==> src/rtl/timer_counter.sv <==
// timer_counter: programmable 32-bit down-counting timer with one-shot and
// auto-reload modes, a word-addressed host register window and an interrupt
// request line for one CP0 hardware-interrupt input.
module timer_counter (
  input  logic        clk,
  input  logic        rst,
  input  logic [1:0]  addr,
  input  logic        we,
  input  logic [31:0] din,
  output logic [31:0] dout,
  output logic        irq
);

  localparam logic [1:0] ADDR_CTRL   = 2'd0;
  localparam logic [1:0] ADDR_PRESET = 2'd1;
  localparam logic [1:0] ADDR_COUNT  = 2'd2;

  typedef enum logic [1:0] {
    ST_IDLE = 2'd0,
    ST_LOAD = 2'd1,
    ST_CNT  = 2'd2,
    ST_INT  = 2'd3
  } state_e;

  // CTRL layout: [0] EN, [2:1] MODE, [3] IM
  logic [3:0]  ctrl_q, ctrl_d;
  logic [31:0] preset_q, preset_d;
  logic [31:0] count_q, count_d;
  logic        pending_q, pending_d;
  logic        irq_q, irq_d;
  state_e      state_q, state_d;

  logic        en_s;
  logic        mode_reload_s;
  logic        wr_ctrl_s;
  logic        wr_preset_s;
  logic        en_clr_s;
  logic        pend_set_s;
  logic        pend_fsm_clr_s;
  logic        pend_host_clr_s;
  logic        unused_din_s;

  // Only the low CTRL bits are stored; the rest of a CTRL write is dropped.
  assign unused_din_s = ^din[31:4];

  assign en_s          = ctrl_q[0];
  // Only MODE=1 auto-reloads; 0, 2 and 3 all behave as one-shot.
  assign mode_reload_s = (ctrl_q[2:1] == 2'b01);
  assign wr_ctrl_s     = we && (addr == ADDR_CTRL);
  assign wr_preset_s   = we && (addr == ADDR_PRESET);
  // In one-shot mode the host acknowledges the interrupt by writing CTRL or PRESET.
  assign pend_host_clr_s = !mode_reload_s && (wr_ctrl_s || wr_preset_s);

  // Timer FSM: next state, COUNT update and interrupt events.
  always_comb begin
    state_d        = state_q;
    count_d        = count_q;
    en_clr_s       = 1'b0;
    pend_set_s     = 1'b0;
    pend_fsm_clr_s = 1'b0;
    case (state_q)
      ST_IDLE: begin
        if (en_s) begin
          state_d = ST_LOAD;
        end else begin
          state_d = ST_IDLE;
        end
      end
      ST_LOAD: begin
        if (en_s) begin
          count_d = preset_q;
          state_d = ST_CNT;
        end else begin
          state_d = ST_IDLE;
        end
      end
      ST_CNT: begin
        if (!en_s) begin
          // Stop with COUNT frozen; a restart goes back through LOAD.
          state_d = ST_IDLE;
        end else if (count_q == 32'd0) begin
          state_d    = ST_INT;
          pend_set_s = 1'b1;
        end else begin
          count_d = count_q - 32'd1;
        end
      end
      ST_INT: begin
        if (mode_reload_s) begin
          // Periodic: pending lives for exactly the INT cycle.
          state_d        = ST_LOAD;
          pend_fsm_clr_s = 1'b1;
        end else begin
          // One-shot: disarm and keep pending until the host clears it.
          state_d  = ST_IDLE;
          en_clr_s = 1'b1;
        end
      end
      default: begin
        state_d = ST_IDLE;
      end
    endcase
  end

  // Host register writes; a host CTRL write overrides the one-shot EN auto-clear.
  always_comb begin
    ctrl_d   = ctrl_q;
    preset_d = preset_q;
    if (wr_ctrl_s) begin
      ctrl_d = din[3:0];
    end else if (en_clr_s) begin
      ctrl_d = {ctrl_q[3:1], 1'b0};
    end else begin
      ctrl_d = ctrl_q;
    end
    if (wr_preset_s) begin
      preset_d = din;
    end else begin
      preset_d = preset_q;
    end
  end

  // Pending flag: clears take precedence over a same-edge set.
  always_comb begin
    pending_d = pending_q;
    if (pend_host_clr_s || pend_fsm_clr_s) begin
      pending_d = 1'b0;
    end else if (pend_set_s) begin
      pending_d = 1'b1;
    end else begin
      pending_d = pending_q;
    end
    // Registered form of pending & IM, computed from next-state values so it
    // tracks the flops with no extra cycle of latency.
    irq_d = pending_d & ctrl_d[3];
  end

  // State and register flops with synchronous active-high reset.
  always_ff @(posedge clk) begin
    if (rst) begin
      state_q   <= ST_IDLE;
      ctrl_q    <= 4'd0;
      preset_q  <= 32'd0;
      count_q   <= 32'd0;
      pending_q <= 1'b0;
      irq_q     <= 1'b0;
    end else begin
      state_q   <= state_d;
      ctrl_q    <= ctrl_d;
      preset_q  <= preset_d;
      count_q   <= count_d;
      pending_q <= pending_d;
      irq_q     <= irq_d;
    end
  end

  assign irq = irq_q;

  // Zero-latency read mux of the register selected by addr.
  always_comb begin
    dout = 32'd0;
    case (addr)
      ADDR_CTRL:   dout = {28'd0, ctrl_q};
      ADDR_PRESET: dout = preset_q;
      ADDR_COUNT:  dout = count_q;
      default:     dout = 32'd0;
    endcase
  end

endmodule

==> config.mk <==
export PLATFORM = ihp-sg13g2
export DESIGN_NAME = timer_counter
export DESIGN_NICKNAME = d
export VERILOG_FILES = /design/src/rtl/timer_counter.sv
export SDC_FILE = /design/constraint.sdc
export NUM_CORES = 1
export LEC_CHECK = 0
export BUFFER_PORTS_ARGS = -buffer_cell sg13g2_buf_4
export CORE_MARGIN = 22
export CORE_UTILIZATION = 52
export DETAILED_ROUTE_END_ITERATION = 7
export GPL_ROUTABILITY_DRIVEN = 0
export PLACE_DENSITY_LB_ADDON = 0.25
export SYNTH_ARGS = -nofsm -noshare
export SYNTH_HDL_FRONTEND = slang
export SYNTH_SLANG_ARGS = --single-unit
==> constraint.sdc <==
create_clock -name clk -period 1.6 [get_ports clk]
set_clock_uncertainty 0.15 [all_clocks]
set_input_delay 0.16 -clock clk [delete_from_list [all_inputs] [get_ports clk]]
set_output_delay 0.16 -clock clk [all_outputs]
set_load 0.02 [all_outputs]
==> metrics.cfg, run 1 <==
[clock_tree]
path_clk_slew_ns=0.04
clkLatencyLatePin_ns=0.33
cts_tree=done
clockRootBuffer=buf_4
cts.sinks=72
numCtsBuffers=17
clock_path_buffers=2
htreeDepth=4

[sta]
maxSlewHeadroom_pct=90.2
finalMaxSlewViolations=0
tightest_slew_ns=0.245
drv_fanout=1
min_period_ns=1.58
final-hold-violation-count=0
max_freq_mhz=632
fin_crit_sh_pct=98.9
setup_viol=0
rsz0062_at_grt=yes

[setup_path]
critPathMaxFanout=8
r2r_slack_ns=0.02
worst_setup_path_start_kind=register
crit_arrival_ns=1.64
endpoint_kind=register
crit_path_end=count_q[4]
required_ns=1.66
worstReg2RegEnd=count_q[4]
crit_start=count_q[12]
r2r_start=count_q[12]
reg2reg_depth=7
criticalPathCategory=reg -> reg

[status]
status=finished, violations left
violations=fanout limit

[synthesis]
synth_cell_types=27
synth-seq-cells=72
synth_area_per_cell_um2=13.9
synth_area_um2=7940
synth.top_cell.area_share_pct=44.5
synth_comb_area_leader=simple AND/OR/NAND/NOR gates
synthXorXnorAreaFrac_pct=0
synth_compound_area_share_pct=21.8
synthMuxAreaShare_pct=0.915
syn_inst=569
yosysSeqAreaShare_pct=44.5
synth_simple_gate_area_share_pct=24.0
yosysWarnings=1
synthTopCellsByArea=dfrbpq_1 44%, a21oi_1 9.9%, nand2_1 9.0%
synth_area_leader_cell=dfrbpq_1

[floorplanning]
ios=70
fp.dieW_um=168
die_h_um=168
die-area_um2=28100
core_area_um2=14900
rows=32
start_util_pct=53.2
tap_cells=0

[drt]
drtIter0Drc=374
dr.pass1.iters=5
drt-total-wl_mm=18.2
num_vias=4651
wire_per_inst_um=22.2
drc=0
antenna_left=0
viasPerCell=5.67

[job]
drv_cap=0

[placed_design]
port_buffers=69
post_dp_cell_area_um2=9770
dpl.hpwl_mm=13.8

[cells_and_area]
fillers=696
area_growth_pct=38.0
antennaDiodeCount=0
nNetsFinal=852
drive_gt1_share_pct=14.9
design_area_um2=10900

[global_route]
antenna_found_initial=0
grt_pass1_vias=4658
overflow=0
grt_pass1_wl_mm=29.2
grt_max_degree=17
track_usage_pct=8.80

[pwr]
p_leak_nw=324
ir_worst_vdd_mv=9.61
power_density_nw_per_um2=368
p_total_mw=4.03

[hold_path]
hp-class=in -> reg
hold_start=addr[0]

[synth_stat cells (all sizes together)]
master	instances
a22oi	33
tiehi	1
nor4	10
a21o	8
and3	1
dfrbpq	72
nor2	31
nor3	12
o21ai	48
or4	9
or3	3
nand4	5
or2	1
buf	52
a21oi	87
mux2	4
nor2b	13
and2	17
nand3	6
nand2	98
a221oi	3
inv	39
nand2b	16
[metrics by stage]
| stage | util (%) | setup TNS [ns] | setup slack (ns) | hold slack (ns) | cells |
|---|---|---|---|---|---|
| final | 73.4 | 0 | 0.0184 | 0.0835 | 821 |
| after detailed placement | 65.5 | -0.0123 | -0.0123 | 0.156 | 755 |
| after CTS | 72.1 | 0 | 0.00236 | 0.0684 | 813 |
| after global routing | 73.4 | -0.551 | -0.0406 | 0.0709 | 821 |
| after floorplan | - | 0 | 0.0301 | 0.116 | 640 |
| after global placement | 65.5 | 0 | 0.0431 | 0.152 | 755 |
[worst max-delay path, stage by stage, from the launching register on]
cell and delay, ns:
dfrbpq_1 0.20, or4_1 0.27, nor4_1 0.20, and2_2 0.17
a21o_2 0.17, buf_8 0.11, o21ai_1 0.08, a21oi_2 0.09
[power breakdown]
part	internal, mW	total (mW)	switching, mW
Sequential	2.47	2.48	0.0145
Clock	0.768	1.28	0.514
Combinational	0.139	0.263	0.123
[cell type report]
| cell class | instances | area [um2] | share of cell area (%) |
|---|---|---|---|
| Multi-Input combinational cell | 405 | 3770 | 34.4 |
| Sequential cell | 72 | 3530 | 32.2 |
| Inverter | 39 | 212 | 1.94 |
| Clock buffer | 17 | 392 | 3.58 |
| Timing Repair Buffer | 208 | 2480 | 22.6 |
| Clock inverter | 8 | 43.5 | 0.398 |
| Tie cell | 72 | 523 | 4.77 |
[kinds of logic (layout without fill, tap and decap cells)]
family                 after synthesis  count (layout)
buffers and inverters               91             272
other                                1              72
and+or+nand+nor                    222             222
AOI/OAI and AO/OA                  179             179
DFF                                 72              72
muxes                                4               4
[layer usage]
metal | vias up | GRT usage (%) | routed length (um)
Metal1 | 2424 | - | -
Metal2 | 2071 | 23.3 | 9880
Metal3 | 152 | 13.1 | 7500
Metal4 | 4 | 0.0322 | 803
Metal5 | - | 0 | 2
[registers in the layout (all words and copies together), names as in the netlist]
name / flops
ctrl_q: 4
preset_q: 32
state_q: 2
count_q: 32
irq: 1
pending_q: 1
[worst min-delay path by stage]
stage,endpoint,cells after the start
6_report,preset_q[0],4
5_1_grt,preset_q[0],4
4_1_cts,preset_q[0],4
3_5_place_dp,preset_q[7],2
3_3_place_gp,preset_q[7],2
2_1_floorplan,ctrl_q[1],2
[cell usage in the layout, fill, tap and decap left out, types with 16 or more instances in the layout]
cell / instances
tiehi: 72
buf_1: 86
and2_1: 16
nor2_1: 30
dfrbpq_1: 71
nand2_1: 97
dlygate4sd3_1: 33
a21oi_1: 84
a22oi_1: 33
o21ai_1: 48
nand2b_1: 16
buf_8: 24
inv_1: 47
buf_4: 73
[what timing repair did]
action | 4_1_cts | 5_1_grt
pin swaps | 0 | 13
endpoints found under the setup margin | 3 | 34
hold buffers | 33 | 0
endpoints found under the hold margin | 43 | 0
setup buffers | 0 | 8
resized for setup | 1 | 23
No activity file was read; power rests on OpenSTA's default activity.
==> run 2, diff against run 1 <==
--- a/config.mk
+++ b/config.mk
@@ -5,6 +5,7 @@
 export SDC_FILE = /design/constraint.sdc
 export NUM_CORES = 1
 export LEC_CHECK = 0
+export ABC_AREA = 1
 export BUFFER_PORTS_ARGS = -buffer_cell sg13g2_buf_4
 export CORE_MARGIN = 22
 export CORE_UTILIZATION = 52
==> run 2 against run 1 <==
The flow finishes with violations (fanout limit, setup timing). Clock power is essentially flat. Via count grew 2.7%. Synthesized cell count grew 3.5%. Register-to-register slack lost 0.35 ns. Clock-buffer cell count is the same.
==> metrics.cfg, run 2 <==
[status]
status=finished, violations left
violations=fanout limit, setup timing

[global_route]
track_usage_pct=9.28  ; +0.48 points
grt_pass1_wl_mm=29.6  ; +1.5%
grt_max_degree=17  ; unchanged
overflow=0  ; unchanged
grt_pass1_vias=4682  ; +0.52%
antenna_found_initial=0  ; unchanged

[drt]
dr.pass1.iters=5  ; unchanged
antenna_left=0  ; unchanged
wire_per_inst_um=22.0  ; -0.56%
viasPerCell=5.58  ; -1.5%
drt-total-wl_mm=18.9  ; +3.7%
drtIter0Drc=308  ; -18%
num_vias=4775  ; +2.7%
drc=0  ; unchanged

[hold_path]
hp-class=in -> reg

[setup_path]
required_ns=1.67  ; about the same
worst_setup_path_start_kind=register
crit_arrival_ns=2.01  ; +0.37 ns
r2r_slack_ns=-0.34  ; -0.35 ns
critPathMaxFanout=7  ; -1
criticalPathCategory=reg -> reg
endpoint_kind=register

[floorplanning]
rows=32  ; unchanged
fp.dieW_um=166  ; -1.0%
die_h_um=166  ; -1.0%
start_util_pct=52.5  ; -0.67 points
ios=70  ; unchanged
core_area_um2=14700  ; -1.6%
tap_cells=0  ; unchanged
die-area_um2=27500  ; -2.1%

[cells_and_area]
final_common_cell=o21ai_1
design_area_um2=11300  ; +3.5%
fin_util_pct=77.2  ; +3.8 points
nNetsFinal=887  ; +4.1%
fin_cells=856  ; +4.3%
antennaDiodeCount=0  ; unchanged
drive_gt1_share_pct=20.2  ; +5.4 points
top_regs=count_q (32), preset_q (32), ctrl_q (4)
area_growth_pct=46.9
most-common-layout-cells=103 x o21ai_1, 95 x inv_1, 83 x nand2_1

[clock_tree]
clockRootBuffer=buf_4
path_clk_slew_ns=0.03  ; about the same
clock_path_buffers=2  ; unchanged
clkLatencyLatePin_ns=0.35  ; +0.02 ns
numCtsBuffers=17  ; unchanged
cts_tree=done
htreeDepth=4  ; unchanged
cts.sinks=72  ; unchanged

[sta]
fin_ws_ns=-0.335  ; -0.354 ns
rsz0062_at_grt=yes
drv_fanout=1  ; unchanged
setup_viol=35  ; +35
final-hold-violation-count=0  ; unchanged
worst_hold_slack_ns=0.0255  ; -0.0580 ns
finalMaxSlewViolations=0  ; unchanged
min_period_ns=1.94  ; +0.354 ns
setup-tns-final_ns=-10.51  ; -10.51 ns
max_freq_mhz=517  ; -18%
fin_crit_sh_pct=121  ; +22 points
maxSlewHeadroom_pct=90.0  ; -0.23 points
tightest_slew_ns=0.251  ; +0.00568 ns

[synthesis]
synth.most_common_cell=nand2_1
synth_area_um2=7710  ; -2.8%
syn_inst=589  ; +3.5%
yosysSeqAreaShare_pct=45.7  ; +1.3 points
yosysWarnings=1  ; unchanged
synthTopCellsByArea=dfrbpq_1 46%, o21ai_1 12%, nand2_1 10%
synth_ff_type=dfrbpq_1
synth-seq-cells=72  ; unchanged
synth_area_leader_cell=dfrbpq_1
synth_cell_types=23  ; -15%
ys_top_cells_by_count=107 x nand2_1, 103 x o21ai_1, 88 x inv_1
synth_area_per_cell_um2=13.1  ; -6.1%
synth.top_cell.area_share_pct=45.7  ; +1.3 points

[pwr]
ir_worst_vdd_mv=6.48  ; -33%
power_density_nw_per_um2=370  ; +0.49%
p_leak_nw=309  ; -4.8%

[placed_design]
port_buffers=69  ; unchanged
dpl.hpwl_mm=13.6  ; -1.1%
post_dp_cell_area_um2=9670  ; -1.1%
post-place-cells=784  ; +3.8%

[job]
drv_cap=0  ; unchanged

run 2: cell count changes after synthesis, moves of 8 or more:
cell / previous run / this run
o21ai_1: 48 / 103
inv_1: 39 / 88
a22oi_1: 33 / 5
nand3_1: 6 / 27
a21oi_1: 87 / 69
and2_1: 17 / 1
nand2b_1: 16 / 1
buf_1: 38 / 28
nand2_1: 98 / 107
or4_1: 9 / 0
a21o_1: 8 / 0
run 2: cells by family (layout without fill, tap and decap cells):
family / count (synthesis) / count (layout) / synth area share (%)
AND/OR/NAND/NOR: 212 / 212 / 22.0
AO/OA/AOI/OAI: 177 / 177 / 20.9
buffers and inverters: 124 / 320 / 10.7
flip-flops: 72 / 72 / 45.7
XOR/XNOR: 3 / 3 / 0.564
other: 1 / 72 / 0.0941
run 2: where the power goes:
part,internal (mW),switching (mW),total (mW)
registers,2.49,0.0230,2.52
clock network,0.769,0.526,1.30
logic,0.182,0.197,0.380
run 2: final cells by class:
class,instances,area [um2]
tie cells,72,523
repair buffers,206,2750
flip-flops and latches,72,3530
inverters,89,499
clock buffers,17,392
fillers,602,3350
multi-input cells,392,3600
clock inverters,8,43.5
run 2: per-layer routing:
layer   up-vias  track usage (%)  wire (um)
Metal2     2118             25.1      10100
Metal1     2425                -          -
Metal3      226             13.2       7450
Metal5        -                0         29
Metal4        6            0.358       1290
run 2: repair_timing:
action,CTS,global route
pin swaps,9,14
cloned,0,0
hold endpoints to repair,40,0
setup endpoints to repair,35,35
setup buffers,22,5
resized for setup,59,29
hold buffers,35,0
run 2: worst max-delay path, cell delays in order, from the launching register on:
cell and delay (ns):
dfrbpq_1 0.18, inv_1 0.06, nand4_1 0.16, nor3_2 0.11, nand3_1 0.13, nor3_2 0.12
nand3_1 0.13, nor3_2 0.11, nand3_1 0.15, nand2_2 0.06, nand2_2 0.09, buf_8 0.12
buf_16 0.08, nand2_1 0.05, nand2_2 0.05, nor2_2 0.07
run 2: stage by stage:
step / worst slack (ns) / power [mW]
after floorplan: -0.414 / 2.70
after global placement: -0.184 / 2.83
after CTS: -0.305 / 4.19
after global routing: -0.490 / 4.31
after detailed placement: -0.316 / 2.84
final: -0.335 / 4.19
run 2: final timing paths:
check | start | endpoint | cells after the start
max | count_q[3] | count_q[27] | 15
max reg2reg | count_q[3] | count_q[27] | 15
min | rst | count_q[29] | 4
min reg2reg | count_q[26] | count_q[26] | 2
==> run 3, diff against run 2 <==
--- a/config.mk
+++ b/config.mk
@@ -12,6 +12,7 @@
 export DETAILED_ROUTE_END_ITERATION = 7
 export GPL_ROUTABILITY_DRIVEN = 0
 export PLACE_DENSITY_LB_ADDON = 0.25
+export REMOVE_ABC_BUFFERS = 1
 export SYNTH_ARGS = -nofsm -noshare
 export SYNTH_HDL_FRONTEND = slang
 export SYNTH_SLANG_ARGS = --single-unit
==> run 3 against run 2 <==
The run still ends with fanout limit, setup timing unresolved. Largest power group unchanged. Critical endpoint is now count_q[9]. Routed wire length is 0.23% lower. Power is 0.20% lower. Highest routed layer is now Metal4. Register-to-register slack worse by 0.04 ns. Global-route usage is 0.42 points lower.
==> metrics.cfg, run 3 (synthesis results as in run 2) <==
[clock_tree]
clockRootBuffer=buf_4
clkLatencyLatePin_ns=0.34  ; about the same
numCtsBuffers=17  ; unchanged
cts_tree=done
clock_path_buffers=2  ; unchanged
cts.sinks=72  ; unchanged
path_clk_slew_ns=0.04  ; about the same
htreeDepth=4  ; unchanged

[floorplanning]
rows=32  ; unchanged
ios=70  ; unchanged
core_area_um2=14700  ; unchanged
die_h_um=166  ; unchanged
tap_cells=0  ; unchanged
fp.dieW_um=166  ; unchanged
die-area_um2=27500  ; unchanged
start_util_pct=52.5  ; unchanged

[sta]
min_period_ns=1.97  ; +0.0371 ns
drv_fanout=1  ; unchanged
final-hold-violation-count=0  ; unchanged
setup-tns-final_ns=-11.16  ; -0.656 ns
worst_hold_slack_ns=0.0254  ; -0.0000741 ns
maxSlewHeadroom_pct=89.5  ; -0.48 points
setup_viol=35  ; unchanged
fin_crit_sh_pct=123  ; +2.3 points
rsz0062_at_grt=yes
max_freq_mhz=507  ; -1.9%
tightest_slew_ns=0.263  ; +0.0120 ns
fin_ws_ns=-0.373  ; -0.0371 ns
finalMaxSlewViolations=0  ; unchanged

[cells_and_area]
nNetsFinal=879  ; -0.90%
fillers=671  ; +11%
area_growth_pct=43.9
top_regs=count_q (32), preset_q (32), ctrl_q (4)
fin_util_pct=75.6  ; -1.6 points
antennaDiodeCount=0  ; unchanged
most-common-layout-cells=103 x o21ai_1, 94 x inv_1, 89 x nand2_1
final_common_cell=o21ai_1
drive_gt1_share_pct=19.7  ; -0.52 points

[setup_path]
criticalPathCategory=reg -> reg
crit_arrival_ns=2.03  ; +0.02 ns
slowest_delay_ns=0.19  ; about the same
path_depth=14  ; -1
required_ns=1.66  ; about the same
worstReg2RegEnd=count_q[9]
r2r_start=count_q[4]
r2r_slack_ns=-0.37  ; -0.04 ns
crit_buf_inv=3  ; unchanged
critPathMaxFanout=7  ; unchanged
slowest_stage=dfrbpq_1
path_cells=inv_2, nand4_1, nor3_2, nand3_1, nor3_2, nand3_1, nor3_2, nand3_1, nand2_2, nand2_2, buf_8, buf_4, o21ai_1, a21oi_1
endpoint_kind=register
path_delay_family=simple AND/OR/NAND/NOR gates
reg2reg_depth=14  ; -1
worst_setup_path_start_kind=register

[placed_design]
dp_slack_ns=-0.283  ; +0.0327 ns
port_buffers=69  ; unchanged
dpl.hpwl_mm=13.4  ; -1.4%

[global_route]
grt_pass1_vias=4573  ; -2.3%
grt_pass1_wl_mm=28.8  ; -2.6%
antenna_found_initial=0  ; unchanged
grt_max_degree=17  ; unchanged
overflow=0  ; unchanged
track_usage_pct=8.86  ; -0.42 points

[hold_path]
hp-class=in -> reg
hold_start=addr[1]
whs_endpoint=ctrl_q[2]
hold_path_depth=4  ; unchanged

[drt]
viasPerCell=5.58  ; about the same
dr.pass1.iters=4  ; -1
wl_metal3_mm=7.64  ; +2.5%
dr_wl_metal4_mm=1.10  ; -15%
num_vias=4730  ; -0.94%
drt-total-wl_mm=18.8  ; -0.23%
drtIter0Drc=279  ; -9.4%
drc=0  ; unchanged
metal2_length_mm=10.1  ; -0.14%
antenna_left=0  ; unchanged
wire_per_inst_um=22.2  ; +0.71%

[pwr]
p_total_mw=4.18  ; -0.20%
p_leak_nw=307  ; -0.57%
power_density_nw_per_um2=377  ; +1.9%
ir_worst_vdd_mv=6.32  ; -2.4%

[status]
violations=fanout limit, setup timing
status=finished, violations left

[job]
drv_cap=0  ; unchanged

## run 3: cell types whose count changed in the layout (fill, tap and decap cells not counted), sizes merged
cell         delta
buf             -7
dlygate4sd3     -1
## run 3: per-stage QoR
| step | cells | instance area, um2 |
|---|---|---|
| floorplan | 625 | 7900 |
| global placement | 778 | 9650 |
| detailed placement | 778 | 9650 |
| CTS | 846 | 10700 |
| global route | 848 | 11100 |
| finish | 848 | 11100 |
## run 3: cell type report
class                   count  area, um2  share of cell area [%]
clock inverters             8       43.5                   0.392
clock buffers              17        392                    3.53
flip-flops and latches     72       3530                    31.8
tie cells                  72        523                    4.71
inverters                  89        501                    4.51
multi-input cells         392       3580                    32.2
repair buffers            198       2540                    22.9
## run 3: worst max-delay path by stage
stage               start     endpoint  slack, ns
2_1_floorplan  state_q[1]  count_q[23]      -1.15
6_report       count_q[4]   count_q[9]      -0.37
5_1_grt        count_q[0]   count_q[9]      -0.54
4_1_cts        count_q[0]  count_q[24]      -0.25
3_3_place_gp   count_q[0]  count_q[20]      -0.15
3_5_place_dp   count_q[0]  count_q[20]      -0.28
## run 3: power breakdown
group | internal, mW | switching (mW) | total, mW
logic | 0.182 | 0.198 | 0.380
clock network | 0.769 | 0.516 | 1.29
registers | 2.49 | 0.0240 | 2.52
total | 3.44 | 0.738 | 4.18
## run 3: worst min-delay path, stage by stage
cell,delay [ns]
buf_4,0.07
nor2_1,0.07
nand2_1,0.11
a21oi_1,0.08
## run 3: layer usage
layer,part of all wire [%],GRT usage [%],up-vias
Metal1,-,-,2407
Metal2,54,23.3,2118
Metal3,41,13.2,205
Metal4,5.8,0.147,0
Metal5,0,0,-
## run 3: what timing repair did
item,in CTS,in global routing
hold buffers,34,0
endpoints found under the hold margin,43,0
gates cloned,0,0
pin swaps,1,15
resized for setup,4,60
setup endpoints to repair,35,35
setup buffers,9,6
